File: src/rtl/calc_pkg.sv
// Shared types for the calculator datapath and the equation display.
package calc_pkg;

  localparam int CALC_W = 10;

  typedef enum logic [2:0] {
    OP_ADD = 3'd0,
    OP_SUB = 3'd1,
    OP_MUL = 3'd2,
    OP_DIV = 3'd3,
    OP_MOD = 3'd4
  } op_e;

  typedef enum logic [1:0] {
    IDLE,
    EXEC,
    ITER,
    DONE
  } state_e;

endpackage

File: src/rtl/calc_divider.sv
// Restoring divider: one quotient bit per step, MSB first; serves both div and mod.
module calc_divider
  import calc_pkg::*;
#(
  parameter int W = CALC_W
) (
  input  logic         clk,
  input  logic         rst_n,
  input  logic         load,
  input  logic         step,
  input  logic [W-1:0] dividend,
  input  logic [W-1:0] divisor,
  output logic [W-1:0] quo_next,
  output logic [W-1:0] rem_next
);

  logic [W-1:0] quo;
  logic [W-1:0] rem;
  logic [W-1:0] dvs;
  logic [W:0]   trial;
  logic         fits;

  // Dividend bits are shifted out of the quotient register as quotient bits shift in.
  assign trial    = {rem, quo[W-1]};
  assign fits     = trial >= {1'b0, dvs};
  assign rem_next = fits ? W'(trial - {1'b0, dvs}) : trial[W-1:0];
  assign quo_next = {quo[W-2:0], fits};

  always_ff @(posedge clk or negedge rst_n) begin
    if (!rst_n) begin
      quo <= '0;
      rem <= '0;
      dvs <= '0;
    end else if (load) begin
      quo <= dividend;
      rem <= '0;
      dvs <= divisor;
    end else if (step) begin
      quo <= quo_next;
      rem <= rem_next;
    end
  end

endmodule

File: src/rtl/calc_engine.sv
// Iterative add/sub/mul/div/mod stage feeding equation_display.
// Optional AUTO_RECALC_EN: recompute whenever operands change instead of on start.
module calc_engine
  import calc_pkg::*;
#(
  parameter int W = CALC_W
) (
  input  logic           clk,
  input  logic           rst_n,
  input  logic           start,
  input  logic [W-1:0]   num1,
  input  logic [W-1:0]   num2,
  input  logic [2:0]     op,
  output logic           busy,
  output logic           done,
  output logic [2*W-1:0] result,
  output logic           neg,
  output logic           err
);

  localparam int CW = $clog2(W);

  state_e         state, state_d;
  logic [W-1:0]   a, b;
  logic [2:0]     op_q;
  logic [CW-1:0]  cnt;
  logic [2*W-1:0] acc, acc_next;
  logic [W-1:0]   quo_next, rem_next;
  logic           go, accept, iter_op;

`ifdef AUTO_RECALC_EN
  logic first_q;

  always_ff @(posedge clk or negedge rst_n) begin
    if (!rst_n)      first_q <= 1'b1;
    else if (accept) first_q <= 1'b0;
  end

  assign go = first_q || ({num1, num2, op} != {a, b, op_q});
`else
  assign go = start;
`endif

  assign accept  = (state == IDLE) && go;
  assign iter_op = (op == OP_MUL) || ((op == OP_DIV || op == OP_MOD) && num2 != '0);
  assign busy    = (state != IDLE);

  // Shift-add multiply, MSB of the multiplier first; cnt doubles as the bit index.
  assign acc_next = (acc << 1) + (b[cnt] ? {{W{1'b0}}, a} : '0);

  calc_divider #(.W(W)) u_div (
    .clk      (clk),
    .rst_n    (rst_n),
    .load     (accept),
    .step     (state == ITER),
    .dividend (num1),
    .divisor  (num2),
    .quo_next (quo_next),
    .rem_next (rem_next)
  );

  always_ff @(posedge clk or negedge rst_n) begin
    if (!rst_n) state <= IDLE;
    else        state <= state_d;
  end

  always_comb begin
    state_d = state;
    case (state)
      IDLE: if (go) state_d = iter_op ? ITER : EXEC;
      EXEC: state_d = DONE;
      ITER: if (cnt == '0) state_d = DONE;
      DONE: state_d = IDLE;
      default: state_d = IDLE;
    endcase
  end

  always_ff @(posedge clk or negedge rst_n) begin
    if (!rst_n) begin
      a      <= '0;
      b      <= '0;
      op_q   <= '0;
      cnt    <= '0;
      acc    <= '0;
      result <= '0;
      neg    <= 1'b0;
      err    <= 1'b0;
      done   <= 1'b0;
    end else begin
      done <= (state == DONE);
      case (state)
        IDLE: if (go) begin
          a    <= num1;
          b    <= num2;
          op_q <= op;
          cnt  <= CW'(W - 1);
          acc  <= '0;
        end
        EXEC: begin
          neg <= 1'b0;
          err <= 1'b0;
          case (op_q)
            OP_ADD: result <= (2*W)'({1'b0, a} + {1'b0, b});
            OP_SUB: begin
              result <= (a >= b) ? (2*W)'(a - b) : (2*W)'(b - a);
              neg    <= (a < b);
            end
            default: begin
              result <= '0;
              err    <= 1'b1;
            end
          endcase
        end
        ITER: begin
          acc <= acc_next;
          if (cnt != '0) begin
            cnt <= cnt - 1'b1;
          end else begin
            neg <= 1'b0;
            err <= 1'b0;
            if (op_q == OP_MUL)      result <= acc_next;
            else if (op_q == OP_DIV) result <= {{W{1'b0}}, quo_next};
            else                     result <= {{W{1'b0}}, rem_next};
          end
        end
        default: ;
      endcase
    end
  end

endmodule

File: config.mk
export PLATFORM = asap7
export DESIGN_NAME = calc_engine
export DESIGN_NICKNAME = d
export VERILOG_FILES = /design/src/rtl/calc_pkg.sv /design/src/rtl/calc_divider.sv /design/src/rtl/calc_engine.sv
export SDC_FILE = /design/constraint.sdc
export NUM_CORES = 1
export LEC_CHECK = 0
export ABC_AREA = 1
export BUFFER_PORTS_ARGS = -buffer_cell BUFx4_ASAP7_75t_R
export CORE_MARGIN = 1
export CORE_UTILIZATION = 25
export CORNER = TC
export CTS_BUF_LIST = BUFx16f_ASAP7_75t_R
export DETAILED_ROUTE_END_ITERATION = 8
export MAX_ROUTING_LAYER = M5
export SYNTH_ARGS = -nofsm -noshare
export SYNTH_HDL_FRONTEND = slang
export SYNTH_SLANG_ARGS = --single-unit
File: constraint.sdc
# times in ps, capacitances in fF
create_clock -name clk -period 910 [get_ports clk]
set_input_delay 136.5 -clock clk [delete_from_list [all_inputs] [get_ports clk]]
set_output_delay 136.5 -clock clk [all_outputs]
set_load 10 [all_outputs]
==> summary.txt, run 1 <==
Drt wl/cell: 2.37 um
Clock-pin slew on the worst setup and hold paths: 13 ps
Post-route DRC: 0
Worst Path Arrival: 627 ps
Final WL: 2.76 mm
Vias: 8,122
Hold Fails Final Rpt: 0
Global-route wire length before repair: 4.18 mm
Die X: 22.8 um
Switch share: 0.518
# H-tree levels: 3
Clock share of power: 0.102
CTS Root Cell: BUFx16f
Logic pwr share: 0.686
Dominant cells by area after synthesis: DFFASRHQNx1 (32%), NOR2x1 (8.5%), OAI21x1 (7.7%)
Syn Area/Cell: 0.122 sq um
Synth top area share: 0.318
HP Class: reg -> reg
Die ar.: 522 sq um
Seq cells post-synth: 91
Core box area: 427 sq um
Max-cap violations: 0
Fin crit share: 0.642
Async SR Flop Fraction: 1.00
Total GRT Usage: 0.0833
DR pass1 iterations: 4
Seq pwr share: 0.211
Hold buffers post-CTS: 0
RSZ-0062 raised after global routing: no
Die height: 22.8 um
Vias per cell: 6.98
Starting DRT DRC Count: 155
Post-CTS setup buffers: 0
Post-synth top flop: DFFASRHQNx1
Largest net degree at the start of global routing: 63
Global route overflow: 0
IO Port Bufs: 49
R2R depth: 11
Synthesis-to-layout area growth: 13.0%
Most numerous cell in the Yosys netlist: INVx1
Final TNS setup: 0 ps
Nets@finish: 1,040
Sequential share of the synthesized area: 0.318
Leak pwr: 82.9 nW
Worst skew pair latency: 51 ps
Setup violators final: 0
Switch Pwr: 624 uW
Relative slew slack: 0.334
Period minus WS final: 585 ps
Post-Syn Area: 109 sq um
Reg-to-Reg Start: state[0]
Slew Limit Fails: 0
R2R setup slack: 325 ps
CTS Sinks: 91
Total CTS buffers: 9
Synthesis warning total: 1
Synth cell types: 39
Crit end category: flip-flop
Crit path max fanout: 27
IO Count: 50
Vias in the first global route: 7,244
Status: finished, final reports clean
Fin Clk Skew: 5.55 ps
Num rows: 76
Fillers: 1,953
DRT antenna net count: 0
Hold Crit Depth: 1
Area leader, netlist: DFFASRHQNx1
Critical path launch point: state[0]
Slew @ Worst Pin: 213 ps
Internal: 580 uW
Post-cts sizing count: 0
Worst Setup Start Kind: flip-flop
HPWL after DPL: 2.21 mm
Top cells by count, synth: INVx1 (159), NOR2x1 (106), DFFASRHQNx1 (91)
Syn Inst Count: 889
Number of diodes: 0
Peak VDD IR: 0.00248 V
Worst flop-to-flop path endpoint: result[9]
Share of cells above drive strength 1: 0.182
Tot Pwr: 1.20 mW
PD cells: 9820 nW/um^2
Clk buf depth: 2
RePlAce Congestion: 0.654
Data required, critical path: 952 ps
F_max: 1710 MHz
Crit Path Class: reg -> reg
Initial Utilization: 0.255
Worst setup endpoint: result[9]
CTS tree: done
worst max-delay path, stage by stage (launching register included):
cell         delay, ps
DFFASRHQNx1        130
INVx1               33
NOR2x1              21
BUFx3               51
NOR2x1              38
NOR2x1              73
INVx1               79
BUFx3               56
AO21x1              30
AO21x1              24
AOI211x1            17
AOI21x1             12
how the worst min path moves through the flow:
stage                        from       to
after CTS                 acc[13]  acc[13]
after floorplan           acc[13]  acc[13]
after global routing      acc[13]  acc[13]
after global placement    acc[13]  acc[13]
after detailed placement  acc[13]  acc[13]
final                     acc[13]  acc[13]
routing by layer:
metal / track usage / share of wire / wire (um) / vias to the layer above
M1: - / - / - / 3017
M2: 0.161 / 0.41 / 1140 / 4610
M3: 0.126 / 0.48 / 1320 / 458
M4: 0.0159 / 0.093 / 257 / 37
M5: 0.00763 / 0.011 / 30 / 0
M6: - / 0 / 0 / 0
M7: - / 0 / 0 / -
kinds of logic (layout without fill, tap and decap cells):
logic type,count (synthesis),after routing,share of synthesized area
compound gates,263,263,0.272
xor+xnor,30,30,0.0443
fa+ha+maj,11,11,0.0180
buf+inv,206,239,0.0987
flops,91,91,0.318
other cells,1,91,0.000403
simple gates,287,287,0.249
metrics by stage:
| step | setup slack, ps | hold WS, ps | std cells | util | cell area [sq um] |
|---|---|---|---|---|---|
| floorplan | 452 | 55.0 | 979 | - | 113 |
| global placement | 349 | 57.6 | 1148 | 0.280 | 119 |
| detailed placement | 346 | 58.5 | 1148 | 0.280 | 119 |
| CTS | 341 | 58.3 | 1164 | 0.288 | 123 |
| global route | 311 | 61.1 | 1164 | 0.288 | 123 |
| finish | 325 | 58.6 | 1164 | 0.288 | 123 |
cell type report:
class	instances	area [sq um]	share of cell area
clock buffer	9	2.89	0.0235
clock inverter	7	0.539	0.00440
inverter	169	7.58	0.0618
multi-input combinational	591	63.3	0.516
sequential	91	34.5	0.281
tap	152	4.43	0.0361
tie	91	3.98	0.0324
timing repair buffer	54	5.44	0.0443
placed cells by master (no fill, tap or decap), types with 6 or more instances in the layout:
cell | synthesis | layout
INVx1 | 159 | 159
NOR2x1 | 106 | 106
DFFASRHQNx1 | 91 | 91
TIEHIx1 | 1 | 91
NAND2x1 | 77 | 77
OAI21x1 | 72 | 72
AO21x1 | 68 | 68
BUFx4 | 0 | 49
AOI21x1 | 44 | 44
AND3x1 | 32 | 32
AND2x2 | 28 | 28
XOR2x2 | 22 | 22
OA21x2 | 22 | 22
AO32x1 | 15 | 15
NAND3x1 | 13 | 13
INVx2 | 9 | 12
AO221x1 | 12 | 12
OR3x1 | 9 | 9
BUFx16f | 0 | 9
XNOR2x2 | 8 | 8
NAND2x2 | 7 | 7
FAx1 | 7 | 7
AOI211x1 | 6 | 6
AO22x1 | 6 | 6
AOI22x1 | 6 | 6
state kept, by name, summed over array words and instances (netlist names):
register   flops
acc           19
u_div.quo     10
neg            1
err            1
done           1
result        20
b             10
cnt            4
a             10
op_q           3
u_div.rem     10
state          2
power by group through the flow:
| stage | Clock (mW) | Combinational, mW | Sequential, mW |
|---|---|---|---|
| after floorplan | 0 | 0.761 | 0.217 |
| after global placement | 0 | 0.821 | 0.256 |
| after detailed placement | 0 | 0.824 | 0.256 |
| after CTS | 0.124 | 0.826 | 0.254 |
| after global routing | 0.128 | 0.866 | 0.258 |
| final | 0.123 | 0.827 | 0.255 |
(Power assumes the default switching activity.)
==> inputs of run 2 (changes only) <==
==> constraint.sdc (replaced) <==
# times in ps, capacitances in fF
create_clock -name clk -period 490 [get_ports clk]
set_input_delay 73.5 -clock clk [delete_from_list [all_inputs] [get_ports clk]]
set_output_delay 73.5 -clock clk [all_outputs]
set_load 10 [all_outputs]
==> run 2 against run 1 <==
Net effect:
- hold slack worse by 21 ps
- critical endpoint unchanged
- routed wire length is 0.87% higher
- sequential power is 70% higher
- first-iteration DRC count is 17% higher
- critical path depth is 4 higher
- largest power group unchanged
- total power is 92% higher
- final area is 2.2% higher
- non-clock buffer count is 28 higher
- highest routed layer unchanged
- sequential share of layout area is 0.61 points lower
- global-route usage is 0.073 points higher
- clock skew is 0.57 ps lower
- clock power is 93% higher
==> summary.txt, run 2 (synthesis gave the netlist of run 1 again) <==
F_max: 2130 MHz (+25%)
Crit Path Class: reg -> reg
PD cells: 18,400 nW/um^2 (+88%)
Worst path buffer plus inverter count: 1 (-3)
DRT antenna net count: 0 (unchanged)
Post-CTS setup buffers: 0 (unchanged)
RSZ-0062 raised after global routing: no
M3 wire length: 1.32 mm (-0.60%)
Core box area: 427 sq um (unchanged)
Crit path top cell by count: AO21x1
Tot Pwr: 2.31 mW (+92%)
Starting DRT DRC Count: 181 (+17%)
Status: finished, final reports clean
Vias per cell: 6.83 (-2.2%)
Slew Limit Fails: 0 (unchanged)
RePlAce Congestion: 0.684 (+4.6%)
Die X: 22.8 um (unchanged)
Worst Path Arrival: 511 ps (-116 ps)
Worst skew pair latency: 51 ps (about the same)
HPWL after DPL: 2.24 mm (+1.1%)
Post-cts sizing count: 0 (unchanged)
Drt wl/cell: 2.33 um (-1.5%)
Commonest non-fill, non-tap cell in the layout: INVx1
CTS tree: done
Slowest CP cell: DFFASRHQNx1
Initial Utilization: 0.255 (unchanged)
Total CTS buffers: 9 (unchanged)
Post-DP Area: 122 sq um (+2.2%)
Peak VDD IR: 0.00525 V (+110%)
Hold buffers post-CTS: 0 (unchanged)
Most frequent cells in the layout: INVx1 (159), NOR2x1 (106), DFFASRHQNx1 (91), TIEHIx1 (91), NAND2x1 (77)
Num rows: 76 (unchanged)
Data required, critical path: 532 ps (-420 ps)
Synthesis-to-layout area growth: 15.5%
Die ar.: 522 sq um (unchanged)
Crit end category: flip-flop
Number of flip-flops in the largest register: 20 (unchanged)
Die height: 22.8 um (unchanged)
Vias: 8,136 (+0.17%)
WHS: 37.8 ps (-20.8 ps)
Max-cap violations: 0 (unchanged)
Design area: 125 sq um (+2.2%)
Worst Setup Start Kind: flip-flop
Fin crit share: 0.956 (+0.314)
Wl on M2: 1.18 mm (+3.1%)
DR pass1 iterations: 4 (unchanged)
Crit path max fanout: 5 (-81%)
Number of diodes: 0 (unchanged)
Worst path cell trace: NOR2x1, FAx1, INVx1, MAJx2, MAJx2, FAx1, AO21x1, OAI21x1, AO21x1, NAND2x1, AO22x1, XNOR2x2, AO21x1, AOI211x1, AOI21x1
Clk buf depth: 2 (unchanged)
Clock-pin slew on the worst setup and hold paths: 13 ps (about the same)
Global route overflow: 0 (unchanged)
IO Port Bufs: 49 (unchanged)
Largest Register: result
# H-tree levels: 3 (unchanged)
HP Class: in -> async
Hold Fails Final Rpt: 0 (unchanged)
CTS Root Cell: BUFx16f
Share of cells above drive strength 1: 0.204 (+0.0220)
Top Registers: result: 20 flops, acc: 19 flops
Period minus WS final: 469 ps (-116 ps)
Largest net degree at the start of global routing: 74 (+17%)
Setup violators final: 0 (unchanged)
Final TNS setup: 0 ps (unchanged)
Slew @ Worst Pin: 270 ps (+56.5 ps)
Fin Clk Skew: 4.98 ps (-0.573 ps)
Post-route DRC: 0 (unchanged)
M4 WL post-DR: 257 um (unchanged)
Relative slew slack: 0.158 (-0.177)
Vias in the first global route: 7,387 (+2.0%)
Nets@finish: 1,068 (+2.7%)
Global-route wire length before repair: 4.22 mm (+1.0%)
CTS Sinks: 91 (unchanged)
Delay-heaviest family, CP: compound AO/OA/AOI/OAI gates
Leak pwr: 86.5 nW (+4.3%)
Total GRT Usage: 0.0840 (+0.000731)
IO Count: 50 (unchanged)
Final WL: 2.78 mm (+0.87%)
CP peak stage delay: 80 ps (-50 ps)
==> run 2: routing by layer <==
| layer | share of wire | GRT usage |
|---|---|---|
| M6 | 0 | - |
| M3 | 0.47 | 0.124 |
| M5 | 0.0097 | 0.00824 |
| M4 | 0.092 | 0.0160 |
| M2 | 0.42 | 0.165 |
| M7 | 0 | - |
==> run 2: worst reg2reg max path: cells and delay by family, from the launching register on <==
kind | cells | stage delay, ps
simple gates | 2 | 47
buf+inv | 1 | 23
xor+xnor | 1 | 36
fa+ha+maj | 4 | 120
compound gates | 7 | 157
flops | 1 | 80
==> run 2: worst paths after layout <==
check / cells past startpoint / to / from / slack [ps]
min in group clk: 2 / b[1] / num2[1] / 51
worst min register to register: 1 / result[6] / result[6] / 58
max in group asynchronous: 2 / a[6] / rst_n / 327
worst min-delay path: 1 / result[16] / rst_n / 38
worst max register to register: 15 / result[9] / b[0] / 21
worst max-delay path: 15 / result[9] / b[0] / 21
==> run 2: where the power goes <==
part	leakage (nW)	internal, mW	total [mW]	switching (mW)
clock	5.40	0.134	0.237	0.103
sequential	14.7	0.328	0.434	0.106
combinational	66.4	0.672	1.64	0.970
==> run 2: area by class of cell <==
cell class	count	area (sq um)
Tap cell	152	4.43
Multi-Input combinational cell	591	63.3
Clock buffer	9	2.89
Inverter	169	7.58
Clock inverter	7	0.656
Sequential cell	91	34.5
Fill cell	1993	301
Timing Repair Buffer	82	8.06
Tie cell	91	3.98
==> run 2: through the flow <==
step                      std cells   util  setup WS [ps]
after floorplan                 979      -           31.8
after CTS                      1192  0.294           19.3
after global routing           1192  0.294          0.420
after global placement         1176  0.286           24.0
final                          1192  0.294           21.3
after detailed placement       1176  0.286           22.6
==> inputs of run 3 (changes only) <==
--- a/config.mk
+++ b/config.mk
@@ -8,11 +8,12 @@
 export ABC_AREA = 1
 export BUFFER_PORTS_ARGS = -buffer_cell BUFx4_ASAP7_75t_R
 export CORE_MARGIN = 1
-export CORE_UTILIZATION = 25
+export CORE_UTILIZATION = 55
 export CORNER = TC
 export CTS_BUF_LIST = BUFx16f_ASAP7_75t_R
 export DETAILED_ROUTE_END_ITERATION = 8
 export MAX_ROUTING_LAYER = M5
+export PLACE_DENSITY = 0.78
 export SYNTH_ARGS = -nofsm -noshare
 export SYNTH_HDL_FRONTEND = slang
 export SYNTH_SLANG_ARGS = --single-unit
==> run 3 against run 2 <==
Net effect:
- combinational power about the same
- first-iteration DRC count up 12%
- largest power group unchanged
- core utilization up 35 points
- non-clock buffer count up 1
- register-to-register slack about the same
- global-route usage up 7.0 points
- highest routed layer unchanged
- clock-buffer cell count unchanged
==> summary.txt, run 3 (synthesis gave the netlist of run 1 again) <==
Nets@finish: 1,069 (+0.094%)
Peak VDD IR: 0.00560 V (+6.6%)
Crit path max fanout: 9 (+4)
Vias per cell: 7.26 (+6.3%)
Clk buf depth: 2 (unchanged)
Hold Fails Final Rpt: 0 (unchanged)
R2R depth: 16 (+1)
Status: finished, final reports clean
CTS Root Cell: BUFx16f
Design area: 124 sq um (-0.79%)
Data required, critical path: 516 ps (-16 ps)
Number of flip-flops in the largest register: 20 (unchanged)
Largest net degree at the start of global routing: 92 (+24%)
Final TNS setup: 0 ps (unchanged)
Total CTS buffers: 9 (unchanged)
Initial Utilization: 0.564 (+0.309)
Worst Path Arrival: 495 ps (-16 ps)
Number of diodes: 0 (unchanged)
RSZ-0062 raised after global routing: no
DRT antenna net count: 0 (unchanged)
Delay-heaviest family, CP: simple AND/OR/NAND/NOR gates
Global-route wire length before repair: 3.85 mm (-8.8%)
Clock-pin slew on the worst setup and hold paths: 14 ps (+2 ps)
Top Registers: result: 20 flops, acc: 19 flops
Setup WS pre-CTS: 24.7 ps (+2.07 ps)
Worst flop-to-flop path endpoint: result[15]
DR pass1 iterations: 4 (unchanged)
CTS Sinks: 91 (unchanged)
Hold buffers post-CTS: 0 (unchanged)
F_max: 2130 MHz (-0.15%)
Critical Path Stages: 16 (+1)
M4 WL post-DR: 337 um (+31%)
Post-CTS setup buffers: 0 (unchanged)
Leak pwr: 86.6 nW (about the same)
HPWL after DPL: 2.00 mm (-11%)
Worst path cell trace: AND2x2, INVx1, NOR3x1, INVx1, OAI21x1, BUFx3, NAND3x1, NAND2x1, NOR2x1, NAND2x1, INVx1, OAI21x1, AND2x4, OAI21x1, NAND2x1, OAI21x1
Post-DP Area: 120 sq um (-1.4%)
Fin crit share: 0.958 (+0.00142)
Most frequent cells in the layout: INVx1 (159), NOR2x1 (106), DFFASRHQNx1 (91), TIEHIx1 (91), NAND2x1 (77)
PD cells: 18,500 nW/um^2 (+0.34%)
Critical path launch point: cnt[2]
Vias: 8,296 (+2.0%)
Worst path buffer plus inverter count: 4 (+3)
Drt wl/cell: 2.19 um (-6.1%)
Relative slew slack: 0.0951 (-0.0625)
Worst skew pair latency: 50 ps (-2 ps)
R2R setup slack: 21 ps (about the same)
Worst Setup Start Kind: flip-flop
IO Count: 50 (unchanged)
Worst setup margin: 20.6 ps (-0.696 ps)
M3 wire length: 1.22 mm (-7.3%)
Slew Limit Fails: 0 (unchanged)
Reg-to-Reg Start: cnt[2]
Largest Register: result
Multi-input gate area: 63.3 sq um (unchanged)
Period minus WS final: 469 ps (+0.696 ps)
Fin Clk Skew: 4.48 ps (-0.500 ps)
# H-tree levels: 3 (unchanged)
CTS tree: done
Worst setup endpoint: result[15]
Die height: 16.1 um (-30%)
RePlAce Congestion: 0.683 (about the same)
Commonest non-fill, non-tap cell in the layout: INVx1
CP peak stage delay: 85 ps (+5 ps)
Crit Path Class: reg -> reg
Die ar.: 258 sq um (-51%)
Core Util, Final: 0.646 (+0.352)
Total GRT Usage: 0.154 (+0.0699)
Max-cap violations: 0 (unchanged)
Post-cts sizing count: 0 (unchanged)
Setup violators final: 0 (unchanged)
HP Class: in -> async
Slew @ Worst Pin: 290 ps (+20.0 ps)
Synthesis-to-layout area growth: 14.6%
IO Port Bufs: 49 (unchanged)
Post-route DRC: 0 (unchanged)
Starting DRT DRC Count: 202 (+12%)
Share of cells above drive strength 1: 0.205 (+0.000765)
Wl on M2: 889 um (-25%)
Global route overflow: 0 (unchanged)
Core box area: 193 sq um (-55%)
Die X: 16.1 um (-30%)
Crit path top cell by count: OAI21x1
Register area: 34.5 sq um (unchanged)
Vias in the first global route: 7,360 (-0.37%)
Num rows: 51 (-33%)
Slowest CP cell: DFFASRHQNx1
Final WL: 2.50 mm (-10%)
Crit end category: flip-flop
Fillers: 1,080 (-46%)
[run 3: cell types whose count changed in the layout (fill, tap and decap cells not counted), sizes merged]
cell and delta:
BUF +1, CKINVDC +2, INV -2
[run 3: final cells by class]
class                      count  area share
multi-input combinational    591       0.509
sequential                    91       0.277
timing repair buffer          83      0.0646
inverter                     169      0.0609
tie                           91      0.0320
tap                          102      0.0239
clock buffer                   9      0.0232
clock inverter                 7     0.00926
[run 3: routing by layer]
| layer | up-vias | global-route usage | part of all wire |
|---|---|---|---|
| M3 | 622 | 0.232 | 0.49 |
| M2 | 4550 | 0.296 | 0.36 |
| M4 | 50 | 0.0230 | 0.13 |
| M1 | 3074 | - | - |
| M7 | - | - | 0 |
| M5 | 0 | 0.0253 | 0.022 |
| M6 | 0 | - | 0 |
[run 3: how the worst min path moves through the flow]
stage / from / end / slack, ps / cells after the start
4_1_cts: num2[1] / b[1] / 50 / 2
6_report: rst_n / result[12] / 47 / 1
5_1_grt: num2[2] / b[2] / 51 / 2
2_1_floorplan: rst_n / a[0] / 52 / 0
3_5_place_dp: acc[13] / acc[13] / 59 / 1
3_3_place_gp: acc[13] / acc[13] / 57 / 1
[run 3: report_power, final]
| group | switching, mW | internal, mW | total, mW |
|---|---|---|---|
| logic | 0.962 | 0.668 | 1.63 |
| registers | 0.105 | 0.328 | 0.433 |
| clock network | 0.104 | 0.135 | 0.239 |
| total | 1.17 | 1.13 | 2.30 |
[run 3: stage by stage]
step	power, mW	instances	hold WS [ps]
after floorplan	1.82	979	52.3
after global placement	2.03	1125	57.1
after detailed placement	2.05	1125	59.3
after CTS	2.29	1141	50.1
after global routing	2.38	1143	51.1
final	2.30	1143	46.9
[run 3: worst reg2reg max path, stage delays in order, from the launching register on]
cell and delay, ps:
DFFASRHQNx1 85, AND2x2 37, INVx1 12, NOR3x1 19, INVx1 18, OAI21x1 13, BUFx3 32, NAND3x1 40
NAND2x1 30, NOR2x1 30, NAND2x1 18, INVx1 20, OAI21x1 21, AND2x4 27, OAI21x1 13, NAND2x1 16
OAI21x1 14
